File: src/rtl/uart_tx_cfg.sv
// uart_tx_cfg: run-time configurable UART transmitter.
// A frame is a start bit, DATA_WIDTH data bits sent LSB first, an optional
// even/odd parity bit, and one or two stop bits. The data word, the framing
// options and the baud divider are all captured into shadow registers when a
// word is accepted. The producer may therefore change its inputs while a frame
// is still being sent.
module uart_tx_cfg #(
  parameter int DATA_WIDTH = 8,
  parameter int DIV_WIDTH  = 16
) (
  input  logic                  CLK,
  input  logic                  RST,
  input  logic [DATA_WIDTH-1:0] P_DATA,
  input  logic                  Data_Valid,
  input  logic                  PAR_EN,
  input  logic                  PAR_TYP,
  input  logic                  STOP2,
  input  logic [DIV_WIDTH-1:0]  Baud_Div,
  output logic                  TX_OUT,
  output logic                  busy,
  output logic                  tx_done
);

  localparam int IDX_W = $clog2(DATA_WIDTH);

  typedef enum logic [2:0] {
    S_IDLE   = 3'd0,
    S_START  = 3'd1,
    S_DATA   = 3'd2,
    S_PARITY = 3'd3,
    S_STOP1  = 3'd4,
    S_STOP2  = 3'd5
  } state_t;

  state_t                r_state;
  logic [DIV_WIDTH-1:0]  r_cnt;
  logic [DIV_WIDTH-1:0]  r_div;
  logic [DATA_WIDTH-1:0] r_shift;
  logic [IDX_W-1:0]      r_bit;
  logic                  r_par_en;
  logic                  r_par;
  logic                  r_stop2;
  logic                  r_tx;
  logic                  r_busy;
  logic                  r_done;

  // A divider of 0 would never terminate a bit, so it is promoted to 1.
  logic [DIV_WIDTH-1:0]  w_div_eff;
  logic                  w_bit_end;
  logic                  w_last_bit;

  assign w_div_eff  = (Baud_Div == '0) ? DIV_WIDTH'(1) : Baud_Div;
  assign w_bit_end  = (r_cnt == (r_div - DIV_WIDTH'(1)));
  assign w_last_bit = (r_bit == IDX_W'(DATA_WIDTH - 1));

  // Frame sequencer. The line, busy and tx_done are registered together with
  // the state, so each output already holds its value for the state entered.
  always_ff @(posedge CLK or negedge RST) begin
    if (!RST) begin
      r_state  <= S_IDLE;
      r_cnt    <= '0;
      r_div    <= '0;
      r_shift  <= '0;
      r_bit    <= '0;
      r_par_en <= 1'b0;
      r_par    <= 1'b0;
      r_stop2  <= 1'b0;
      r_tx     <= 1'b1;
      r_busy   <= 1'b0;
      r_done   <= 1'b0;
    end else begin
      r_done <= 1'b0;
      // The bit-period counter runs in every non-idle state.
      if (r_state != S_IDLE) begin
        r_cnt <= w_bit_end ? '0 : (r_cnt + DIV_WIDTH'(1));
      end
      case (r_state)
        S_IDLE: begin
          if (Data_Valid) begin
            r_shift  <= P_DATA;
            r_par_en <= PAR_EN;
            r_par    <= (^P_DATA) ^ PAR_TYP;
            r_stop2  <= STOP2;
            r_div    <= w_div_eff;
            r_cnt    <= '0;
            r_bit    <= '0;
            r_state  <= S_START;
            r_tx     <= 1'b0;
            r_busy   <= 1'b1;
          end else begin
            r_tx   <= 1'b1;
            r_busy <= 1'b0;
          end
        end
        S_START: begin
          if (w_bit_end) begin
            r_state <= S_DATA;
            r_tx    <= r_shift[0];
          end
        end
        S_DATA: begin
          if (w_bit_end) begin
            if (w_last_bit) begin
              if (r_par_en) begin
                r_state <= S_PARITY;
                r_tx    <= r_par;
              end else begin
                r_state <= S_STOP1;
                r_tx    <= 1'b1;
              end
            end else begin
              // The shift register keeps the next data bit at position 1.
              r_shift <= r_shift >> 1;
              r_bit   <= r_bit + IDX_W'(1);
              r_tx    <= r_shift[1];
            end
          end
        end
        S_PARITY: begin
          if (w_bit_end) begin
            r_state <= S_STOP1;
            r_tx    <= 1'b1;
          end
        end
        S_STOP1: begin
          if (w_bit_end) begin
            if (r_stop2) begin
              r_state <= S_STOP2;
              r_tx    <= 1'b1;
            end else begin
              r_state <= S_IDLE;
              r_tx    <= 1'b1;
              r_busy  <= 1'b0;
              r_done  <= 1'b1;
            end
          end
        end
        S_STOP2: begin
          if (w_bit_end) begin
            r_state <= S_IDLE;
            r_tx    <= 1'b1;
            r_busy  <= 1'b0;
            r_done  <= 1'b1;
          end
        end
        default: begin
          r_state <= S_IDLE;
          r_tx    <= 1'b1;
          r_busy  <= 1'b0;
        end
      endcase
    end
  end

  assign TX_OUT  = r_tx;
  assign busy    = r_busy;
  assign tx_done = r_done;

endmodule

File: config.mk
export PLATFORM = asap7
export DESIGN_NAME = uart_tx_cfg
export DESIGN_NICKNAME = d
export VERILOG_FILES = /design/src/rtl/uart_tx_cfg.sv
export SDC_FILE = /design/constraint.sdc
export NUM_CORES = 1
export LEC_CHECK = 0
export ABC_AREA = 1
export ABC_CLOCK_PERIOD_IN_PS = 434
export BUFFER_PORTS_ARGS = -buffer_cell BUFx4_ASAP7_75t_R
export CAP_MARGIN = 0
export CORE_MARGIN = 2
export CORE_UTILIZATION = 40
export CORNER = TC
export CTS_BUF_LIST = BUFx4_ASAP7_75t_R BUFx8_ASAP7_75t_R
export DETAILED_ROUTE_END_ITERATION = 6
export GPL_TIMING_DRIVEN = 1
export SETUP_SLACK_MARGIN = 30.0
export SLEW_MARGIN = 5
export SYNTH_ARGS = -nofsm -noshare
export SYNTH_HDL_FRONTEND = slang
export SYNTH_SLANG_ARGS = --single-unit
export TNS_END_PERCENT = 20
File: constraint.sdc
# times in ps, capacitances in fF
create_clock -name CLK -period 434 [get_ports CLK]
set_input_delay 86.8 -clock CLK [delete_from_list [all_inputs] [get_ports CLK]]
set_output_delay 86.8 -clock CLK [all_outputs]
set_load 5 [all_outputs]
==> results of run 1 <==
==> cells by family (layout without fill, tap and decap cells) <==
family,after synthesis,in the layout,share of synthesized area
AOI/OAI and AO/OA,88,88,0.155
xor gates and xnor gates,44,44,0.117
buffers and inverters,78,141,0.0655
DFF,52,52,0.326
other,1,52,0.000723
and+or+nand+nor,196,196,0.336
==> stage by stage <==
step	hold slack, ps	area (µm²)
global route	38.2	71.8
finish	36.2	71.8
floorplan	54.9	62.8
global placement	56.8	68.8
CTS	46.1	70.3
detailed placement	56.9	68.8
==> routing by layer <==
metal	share of wire	wire [µm]
M4	0.055	63
M7	0	0
M6	0	0
M3	0.52	596
M2	0.40	455
M5	0.030	35
==> cell usage after synthesis <==
master,number
NAND2x1,50
NAND3x2,1
NAND3x1,20
OR3x1,8
AND3x1,16
BUFx3,3
AO21x1,31
XOR2x1,1
AOI22x1,1
NAND2x2,2
INVx1,67
TIEHIx1,1
OR2x2,3
OR4x1,5
NOR2x2,14
AND3x2,1
OR5x1,1
OA211x2,1
AOI21x1,12
AO22x1,1
OAI21x1,35
OA21x2,6
DFFASRHQNx1,52
NOR3x1,7
AOI211x1,1
AND2x2,10
NOR2x1,58
BUFx2,7
BUFx12f,1
XNOR2x2,13
XOR2x2,30
==> worst paths after layout <==
path	startpoint	to	slack [ps]	cells past startpoint
min in group CLK	Baud_Div[6]	r_div[6]	52	2
max reg2reg	r_div[1]	r_cnt[12]	43	14
min reg2reg	TX_OUT	TX_OUT	55	1
min	RST	r_cnt[4]	36	1
max	r_div[1]	r_cnt[12]	43	14
max in group asynchronous	RST	TX_OUT	307	1
==> report_power, final <==
part / total (mW) / switching (mW) / internal [mW]
Combinational: 0.0226 / 0.0109 / 0.0117
Sequential: 0.0929 / 0 / 0.0929
Clock: 0.0751 / 0.0452 / 0.0299
Total: 0.191 / 0.0560 / 0.135
==> worst max-delay path, cell delays in order, from the launching register on <==
cell and delay (ps):
DFFASRHQNx1 73, NAND2x2 29, NOR2x2 28, BUFx3 27, NAND3x1 18, XOR2x2 32, INVx1 11, NAND2x1 15
NOR2x1 13, NAND2x1 18, NOR2x2 19, NAND2x1 21, OAI21x1 18, BUFx10 36, NOR2x1 13
==> layout make-up <==
cell class | instances | area (µm²) | share of cell area
Clock buffer | 6 | 0.685 | 0.00955
Clock inverter | 2 | 0.117 | 0.00163
Inverter | 67 | 2.95 | 0.0410
Multi-Input combinational cell | 328 | 37.0 | 0.515
Sequential cell | 52 | 19.7 | 0.275
Tap cell | 88 | 2.57 | 0.0358
Tie cell | 52 | 2.27 | 0.0317
Timing Repair Buffer | 66 | 6.47 | 0.0902
==> sequential cells by signal, indices dropped and copies added (netlist names) <==
signal and flops:
TX_OUT 1, busy 1, r_state 3, r_shift 8, tx_done 1, r_cnt 16
r_div 16, r_bit 3, r_stop2 1, r_par_en 1, r_par 1
==> repair_timing <==
action,4_1_cts,5_1_grt
gates resized for setup,3,4
pin swaps,2,5
setup buffers,6,14
endpoints found under the hold margin,0,0
cloned,0,1
endpoints found under the setup margin,25,25
==> impl_metrics.env, run 1 <==
export IMPL_status="finished, final reports clean"
export IMPL_hp_class="in -> async"
export IMPL_track_usage=0.0535
export IMPL_rows=44
export IMPL_final_common_cell="INVx1"
export IMPL_drc_errors=0
export IMPL_netlist_area_um2=60.5
export IMPL_cp_max_fo=7
export IMPL_final_cells=661
export IMPL_grt_util_m2=0.116
export IMPL_cts_hold_buf=0
export IMPL_totalWireLength_um=1150
export IMPL_coreArea_um2=145
export IMPL_grt_pass1_wl_um=1850
export IMPL_yosysUniqueCellTypes=31
export IMPL_p_leak_nw=64.3
export IMPL_avgViaCountPerCell=6.21
export IMPL_clock_sinks=52
export IMPL_nets=602
export IMPL_gp_congestion=0.536
export IMPL_synth_cells=459
export IMPL_ys_seq_area_frac=0.326
export IMPL_timing_setup_tns_ps=0
export IMPL_clk_latency_ps=59
export IMPL_final_cell_mix="INVx1 (66), NOR2x1 (57), DFFASRHQNx1 (52), TIEHIx1 (52), NAND2x1 (48)"
export IMPL_ios=33
export IMPL_total_power_mw=0.191
export IMPL_rsz0062_at_grt="true"
export IMPL_worst_slew_pin_slew_ps=155
export IMPL_place_detailed_hpwl_um=935
export IMPL_synth_warnings=1
export IMPL_finalHoldViolCount=0
export IMPL_slew_viol_final=0
export IMPL_layout_worst_path_cycle_share=0.902
export IMPL_cp_start_kind="flip-flop"
export IMPL_synth_top_area_share=0.326
export IMPL_cts_max_path_buffers=2
export IMPL_initial_core_util=0.418
export IMPL_drv_cap=0
export IMPL_synth_area_leader_cell="DFFASRHQNx1"
export IMPL_cts_clk_slew_worst_paths_ps=28
export IMPL_grt_overflow=0
export IMPL_area_growth_synth_to_final_pct=18.5
export IMPL_cts_inserted_buffers=5
export IMPL_period_needed_ps=391
export IMPL_required_ps=477
export IMPL_fmax_mhz=2550
export IMPL_relSlewSlack=0.517
export IMPL_use_m4=0.0140
export IMPL_diodes=0
export IMPL_powerDensity_mw_per_mm2=2660
export IMPL_fillers=769
export IMPL_layout_drive_gt1_share=0.277
export IMPL_finClkSkew_ps=4.13
export IMPL_grt_max_degree=53
export IMPL_die_x_um=16.3
export IMPL_wl_per_cell_um=1.74
export IMPL_finalWorstSetupSlack_ps=42.6
export IMPL_first_global_vias=3757
export IMPL_die_h_um=16.3
export IMPL_dieArea_um2=266
export IMPL_synth_area_leaders="DFFASRHQNx1 (33%), NOR2x1 (8.4%), XOR2x2 (7.9%)"
export IMPL_ant_nets=0
export IMPL_synth_area_per_cell_um2=0.132
export IMPL_place_inst=632
export IMPL_port_buffers=32
export IMPL_vias=4105
export IMPL_place_ws_ps=21.2
export IMPL_final_util=0.495
export IMPL_grtUsagem3=0.115
export IMPL_end_kind="flip-flop"
export IMPL_cts_root_buf="BUFx4"
export IMPL_cts_tree="built"
export IMPL_path_class="reg -> reg"
export IMPL_grt_busiest_layer="M2"
export IMPL_ir_drop_uv=1830
export IMPL_drt_first_pass_iters=3
export IMPL_critical_path_arrival_ps=435
export IMPL_setup_viol=0
export IMPL_ys_ff_latch=52
export IMPL_drtIter0Drc=124
export IMPL_htreeDepth=2
Note: power is estimated with default switching activity, not from simulation.
==> run 2, diff against run 1 <==
--- a/config.mk
+++ b/config.mk
@@ -9,12 +9,15 @@
 export ABC_CLOCK_PERIOD_IN_PS = 434
 export BUFFER_PORTS_ARGS = -buffer_cell BUFx4_ASAP7_75t_R
 export CAP_MARGIN = 0
+export CELL_PAD_IN_SITES_DETAIL_PLACEMENT = 1
+export CELL_PAD_IN_SITES_GLOBAL_PLACEMENT = 1
 export CORE_MARGIN = 2
 export CORE_UTILIZATION = 40
 export CORNER = TC
 export CTS_BUF_LIST = BUFx4_ASAP7_75t_R BUFx8_ASAP7_75t_R
 export DETAILED_ROUTE_END_ITERATION = 6
 export GPL_TIMING_DRIVEN = 1
+export PLACE_DENSITY_LB_ADDON = 0.1
 export SETUP_SLACK_MARGIN = 30.0
 export SLEW_MARGIN = 5
 export SYNTH_ARGS = -nofsm -noshare
==> run 2 against run 1 <==
Combinational power about the same. Sequential share of layout area decreased by 0.16 points. Clock power grew 7.3%. Largest cell class unchanged. Worst setup slack got worse by 0.80 ps. Largest power group unchanged. Total power grew 2.9%. Global-route usage up 0.40 points. Critical path type unchanged.
==> impl_metrics.env, run 2 (synthesis gave the netlist of run 1 again) <==
export IMPL_critical_path_arrival_ps=435
export IMPL_drc_errors=0
export IMPL_p_leak_nw=65.2
export IMPL_drtIter0Drc=72
export IMPL_grt_pass1_wl_um=1970
export IMPL_hp_class="in -> async"
export IMPL_fin_area_um2=72.2
export IMPL_reg_largest_list="r_cnt: 16 flops, r_div: 16 flops, r_shift: 8 flops"
export IMPL_layout_worst_path_cycle_share=0.904
export IMPL_totalWireLength_um=1240
export IMPL_wl_per_cell_um=1.87
export IMPL_dieArea_um2=266
export IMPL_cts_tree="built"
export IMPL_cp_num_buf_inv=2
export IMPL_max_stage_delay_ps=74
export IMPL_cts_max_path_buffers=2
export IMPL_rsz0062_at_grt="true"
export IMPL_status="finished, final reports clean"
export IMPL_fillers=1016
export IMPL_wl_m4_um=54
export IMPL_cp_start_kind="flip-flop"
export IMPL_htreeDepth=2
export IMPL_ir_drop_uv=1360
export IMPL_cts_root_buf="BUFx4"
export IMPL_finalHoldViolCount=0
export IMPL_path_class="reg -> reg"
export IMPL_slew_viol_final=0
export IMPL_track_usage=0.0575
export IMPL_wl_m2_um=513
export IMPL_grt_max_degree=53
export IMPL_period_needed_ps=392
export IMPL_port_buffers=32
export IMPL_gp_congestion=0.559
export IMPL_required_ps=477
export IMPL_coreArea_um2=145
export IMPL_diodes=0
export IMPL_clock_sinks=52
export IMPL_finClkSkew_ps=4.79
export IMPL_path_cells="NAND2x2 -> NOR2x2 -> NAND2x2 -> NOR2x1 -> AND2x2 -> XOR2x2 -> NOR2x1 -> NAND2x1 -> NOR2x2 -> BUFx3 -> BUFx3 -> AOI21x1 -> OAI21x1 -> NAND2x1"
export IMPL_cts_inserted_buffers=5
export IMPL_fmax_mhz=2550
export IMPL_final_cell_mix="INVx1 (64), NOR2x1 (57), DFFASRHQNx1 (52), TIEHIx1 (52), NAND2x1 (48)"
export IMPL_initial_core_util=0.418
export IMPL_setup_viol=0
export IMPL_powerDensity_mw_per_mm2=2720
export IMPL_die_h_um=16.3
export IMPL_avgViaCountPerCell=6.13
export IMPL_crit_family="simple AND/OR/NAND/NOR gates"
export IMPL_timing_setup_tns_ps=0
export IMPL_ios=33
export IMPL_drv_cap=0
export IMPL_cp_max_fo=5
export IMPL_whs_ps=43.3
export IMPL_cts_clk_slew_worst_paths_ps=29
export IMPL_final_common_cell="INVx1"
export IMPL_worst_slew_pin_slew_ps=139
export IMPL_clk_latency_ps=60
export IMPL_vias=4068
export IMPL_end_kind="flip-flop"
export IMPL_nets=605
export IMPL_wl_m3_um=633
export IMPL_first_global_vias=3919
export IMPL_postPlaceCellArea_um2=68.9
export IMPL_place_detailed_hpwl_um=1000
export IMPL_ant_nets=0
export IMPL_relSlewSlack=0.566
export IMPL_rows=44
export IMPL_grt_overflow=0
export IMPL_layout_drive_gt1_share=0.286
export IMPL_drt_first_pass_iters=2
export IMPL_area_growth_synth_to_final_pct=19.2
export IMPL_die_x_um=16.3
export IMPL_slowest_stage="DFFASRHQNx1"
[run 2: final cells by class]
type                            count  area [µm²]  share of cell area
Sequential cell                    52        19.7               0.273
Timing Repair Buffer               69        6.77              0.0937
Clock inverter                      1      0.0875             0.00121
Tap cell                           88        2.57              0.0356
Multi-Input combinational cell    328        37.0               0.513
Tie cell                           52        2.27              0.0315
Inverter                           67        2.97              0.0412
Clock buffer                        7       0.787              0.0109
[run 2: power breakdown]
group          internal [mW]  switching (mW)
logic                 0.0117          0.0110
clock network         0.0339          0.0467
registers             0.0929               0
total                  0.139          0.0577
[run 2: final timing paths]
check	from	endpoint	slack, ps	cells past startpoint
worst max-delay path	r_div[1]	r_state[0]	42	14
worst min-delay path	RST	r_cnt[4]	43	1
worst max register to register	r_div[1]	r_state[0]	42	14
worst min register to register	TX_OUT	TX_OUT	56	1
max in group asynchronous	RST	TX_OUT	325	1
min in group CLK	Baud_Div[12]	r_div[12]	50	2
[run 2: per-stage QoR]
stage                     worst slack, ps   util  instances  total power, mW
final                                41.8  0.498        664            0.196
after CTS                            31.6  0.486        647            0.199
after detailed placement             18.8  0.475        633            0.119
after floorplan                      16.6      -        510            0.107
after global placement               26.4  0.475        633            0.119
after global routing                 29.2  0.498        664            0.203
[run 2: what timing repair did]
item,in CTS,in global routing
setup buffers,6,16
setup endpoints to repair,25,25
hold buffers,0,0
gates cloned,0,1
pin swaps,2,8
resized for setup,2,9
[run 2: routing by layer]
metal	global-route usage	vias to the layer above	share of wire
M3	0.121	103	0.51
M7	0	-	0
M1	-	1632	-
M2	0.128	2304	0.41
M6	0	0	0
M5	0.0148	0	0.031
M4	0.0133	29	0.044
==> run 3, diff against run 2 <==
--- a/config.mk
+++ b/config.mk
@@ -6,7 +6,7 @@
 export NUM_CORES = 1
 export LEC_CHECK = 0
 export ABC_AREA = 1
-export ABC_CLOCK_PERIOD_IN_PS = 434
+export ABC_CLOCK_PERIOD_IN_PS = 370
 export BUFFER_PORTS_ARGS = -buffer_cell BUFx4_ASAP7_75t_R
 export CAP_MARGIN = 0
 export CELL_PAD_IN_SITES_DETAIL_PLACEMENT = 1
==> constraint.sdc (replaced) <==
# times in ps, capacitances in fF
create_clock -name CLK -period 370 [get_ports CLK]
set_input_delay 74 -clock CLK [delete_from_list [all_inputs] [get_ports CLK]]
set_output_delay 74 -clock CLK [all_outputs]
set_load 5 [all_outputs]
==> run 3 against run 2 <==
The run now ends with negative setup slack unresolved. Highest routed layer unchanged. Sequential power increased by 17%. Largest power group unchanged. Die area unchanged. First-iteration DRC count decreased by 8.3%. Final cell count increased by 4.1%. Total power increased by 19%. Worst setup slack got worse by 44 ps. Final area increased by 4.0%. Clock skew decreased by 0.45 ps. Via count increased by 3.7%. Clock power increased by 21%. Critical endpoint is now r_shift[6].
==> impl_metrics.env, run 3 (synthesis gave the netlist of run 1 again) <==
export IMPL_status="complete, but fails checks"
export IMPL_failed_checks="negative setup slack"
export IMPL_layout_worst_path_cycle_share=1.01
export IMPL_cts_clk_slew_worst_paths_ps=28
export IMPL_grt_pass1_wl_um=2090
export IMPL_htreeDepth=2
export IMPL_gp_congestion=0.551
export IMPL_period_needed_ps=372
export IMPL_place_detailed_hpwl_um=1080
export IMPL_relSlewSlack=0.493
export IMPL_hp_class="in -> async"
export IMPL_reg_largest_list="r_cnt: 16 flops, r_div: 16 flops, r_shift: 8 flops"
export IMPL_drc_errors=0
export IMPL_nets=632
export IMPL_r2r_setup_slack_ps=-2
export IMPL_cts_root_buf="BUFx4"
export IMPL_cts_tree="built"
export IMPL_critical_path_arrival_ps=414
export IMPL_pwr_share_clk=0.418
export IMPL_setup_viol=12
export IMPL_clock_sinks=52
export IMPL_area_growth_synth_to_final_pct=24.0
export IMPL_path_class="reg -> reg"
export IMPL_die_x_um=16.3
export IMPL_ant_nets=0
export IMPL_cts_inserted_buffers=5
export IMPL_dieArea_um2=266
export IMPL_grt_overflow=0
export IMPL_die_h_um=16.3
export IMPL_end_kind="flip-flop"
export IMPL_port_buffers=32
export IMPL_diodes=0
export IMPL_final_cells=691
export IMPL_final_common_cell="INVx1"
export IMPL_track_usage=0.0611
export IMPL_totalWireLength_um=1290
export IMPL_finalWorstSetupSlack_ps=-2.03
export IMPL_clk_latency_ps=60
export IMPL_switching_power_mw=0.0664
export IMPL_fin_area_um2=75.0
export IMPL_initial_core_util=0.418
export IMPL_avgViaCountPerCell=6.11
export IMPL_rsz0062_at_grt="true"
export IMPL_slew_viol_final=0
export IMPL_drv_cap=0
export IMPL_fmax_mhz=2690
export IMPL_swShare=0.285
export IMPL_ir_drop_uv=1580
export IMPL_coreArea_um2=145
export IMPL_timing_setup_tns_ps=-10.6
export IMPL_worst_slew_pin_slew_ps=162
export IMPL_grt_max_degree=53
export IMPL_wl_m4_um=64
export IMPL_cp_max_fo=5
export IMPL_cts_max_path_buffers=2
export IMPL_rows=44
export IMPL_finClkSkew_ps=4.33
export IMPL_cp_start_kind="flip-flop"
export IMPL_postPlaceCellArea_um2=73.0
export IMPL_powerDensity_mw_per_mm2=3110
export IMPL_wl_per_cell_um=1.86
export IMPL_drt_first_pass_iters=3
export IMPL_vias=4220
export IMPL_total_power_mw=0.233
export IMPL_power_internal_mw=0.167
export IMPL_layout_drive_gt1_share=0.322
export IMPL_wl_m3_um=686
export IMPL_seqPwrFrac=0.468
export IMPL_ios=33
export IMPL_finalHoldViolCount=0
export IMPL_power_frac_comb=0.114
export IMPL_drtIter0Drc=66
export IMPL_final_cell_mix="INVx1 (66), BUFx3 (57), NOR2x1 (53)"
export IMPL_required_ps=412
export IMPL_p_leak_nw=71.7
export IMPL_place_inst=677
export IMPL_first_global_vias=4181
export IMPL_wl_m2_um=500
-- run 3: changes by cell type in the layout (fill, tap and decap cells not counted), sizes merged --
| cell | delta |
|---|---|
| BUF | +27 |
-- run 3: cell type report --
cell class	count	area, µm²
repair buffers	96	9.27
clock inverters	1	0.0729
multi-input cells	328	37.3
inverters	67	2.95
fillers	1023	69.9
flip-flops and latches	52	19.7
well taps	88	2.57
tie cells	52	2.27
clock buffers	7	0.860
-- run 3: per-stage QoR --
| stage | hold slack, ps | util | worst slack (ps) |
|---|---|---|---|
| after global placement | 59.6 | 0.503 | -2.17 |
| after floorplan | 47.3 | - | -47.4 |
| after CTS | 35.3 | 0.515 | -6.12 |
| after global routing | 28.4 | 0.518 | -18.8 |
| final | 23.8 | 0.518 | -2.03 |
| after detailed placement | 58.7 | 0.503 | -7.07 |
-- run 3: repair_timing --
item,4_1_cts,5_1_grt
pin swaps,22,21
hold buffers,0,0
hold endpoints to repair,0,0
resized for setup,6,6
setup endpoints to repair,31,33
setup buffers,5,1
-- run 3: path summary, 6_finish.rpt --
path | from | end | cells after the start
max | r_div[1] | r_shift[6] | 14
min | RST | r_div[4] | 1
max reg2reg | r_div[1] | r_shift[6] | 14
min reg2reg | r_shift[7] | r_shift[7] | 1
max in group asynchronous | RST | TX_OUT | 1
min in group CLK | STOP2 | r_stop2 | 2
-- run 3: power groups by stage --
stage | Clock (mW) | Combinational [mW] | Sequential [mW]
after global routing | 0.103 | 0.0281 | 0.109
after CTS | 0.0989 | 0.0266 | 0.109
after detailed placement | 0 | 0.0266 | 0.113
after floorplan | 0 | 0.0132 | 0.113
final | 0.0975 | 0.0266 | 0.109
after global placement | 0 | 0.0264 | 0.113
-- run 3: critical path, stage by stage, from the launching register on --
cell and delay (ps):
DFFASRHQNx1 73, NAND2x2 27, NOR2x2 24, BUFx6f 27, NAND3x1 19, XOR2x2 32, BUFx3 20, NOR3x1 13
NAND2x1 12, NOR2x1 12, NAND2x1 17, OAI21x1 21, BUFx3 29, NAND3x1 12, NAND2x1 15
-- run 3: per-layer routing --
metal,global-route usage,vias to the layer above,part of all wire
M7,0,-,0
M6,0,0,0
M5,0.0151,0,0.027
M4,0.0129,30,0.050
M3,0.135,130,0.53
M2,0.130,2373,0.39
M1,-,1687,-
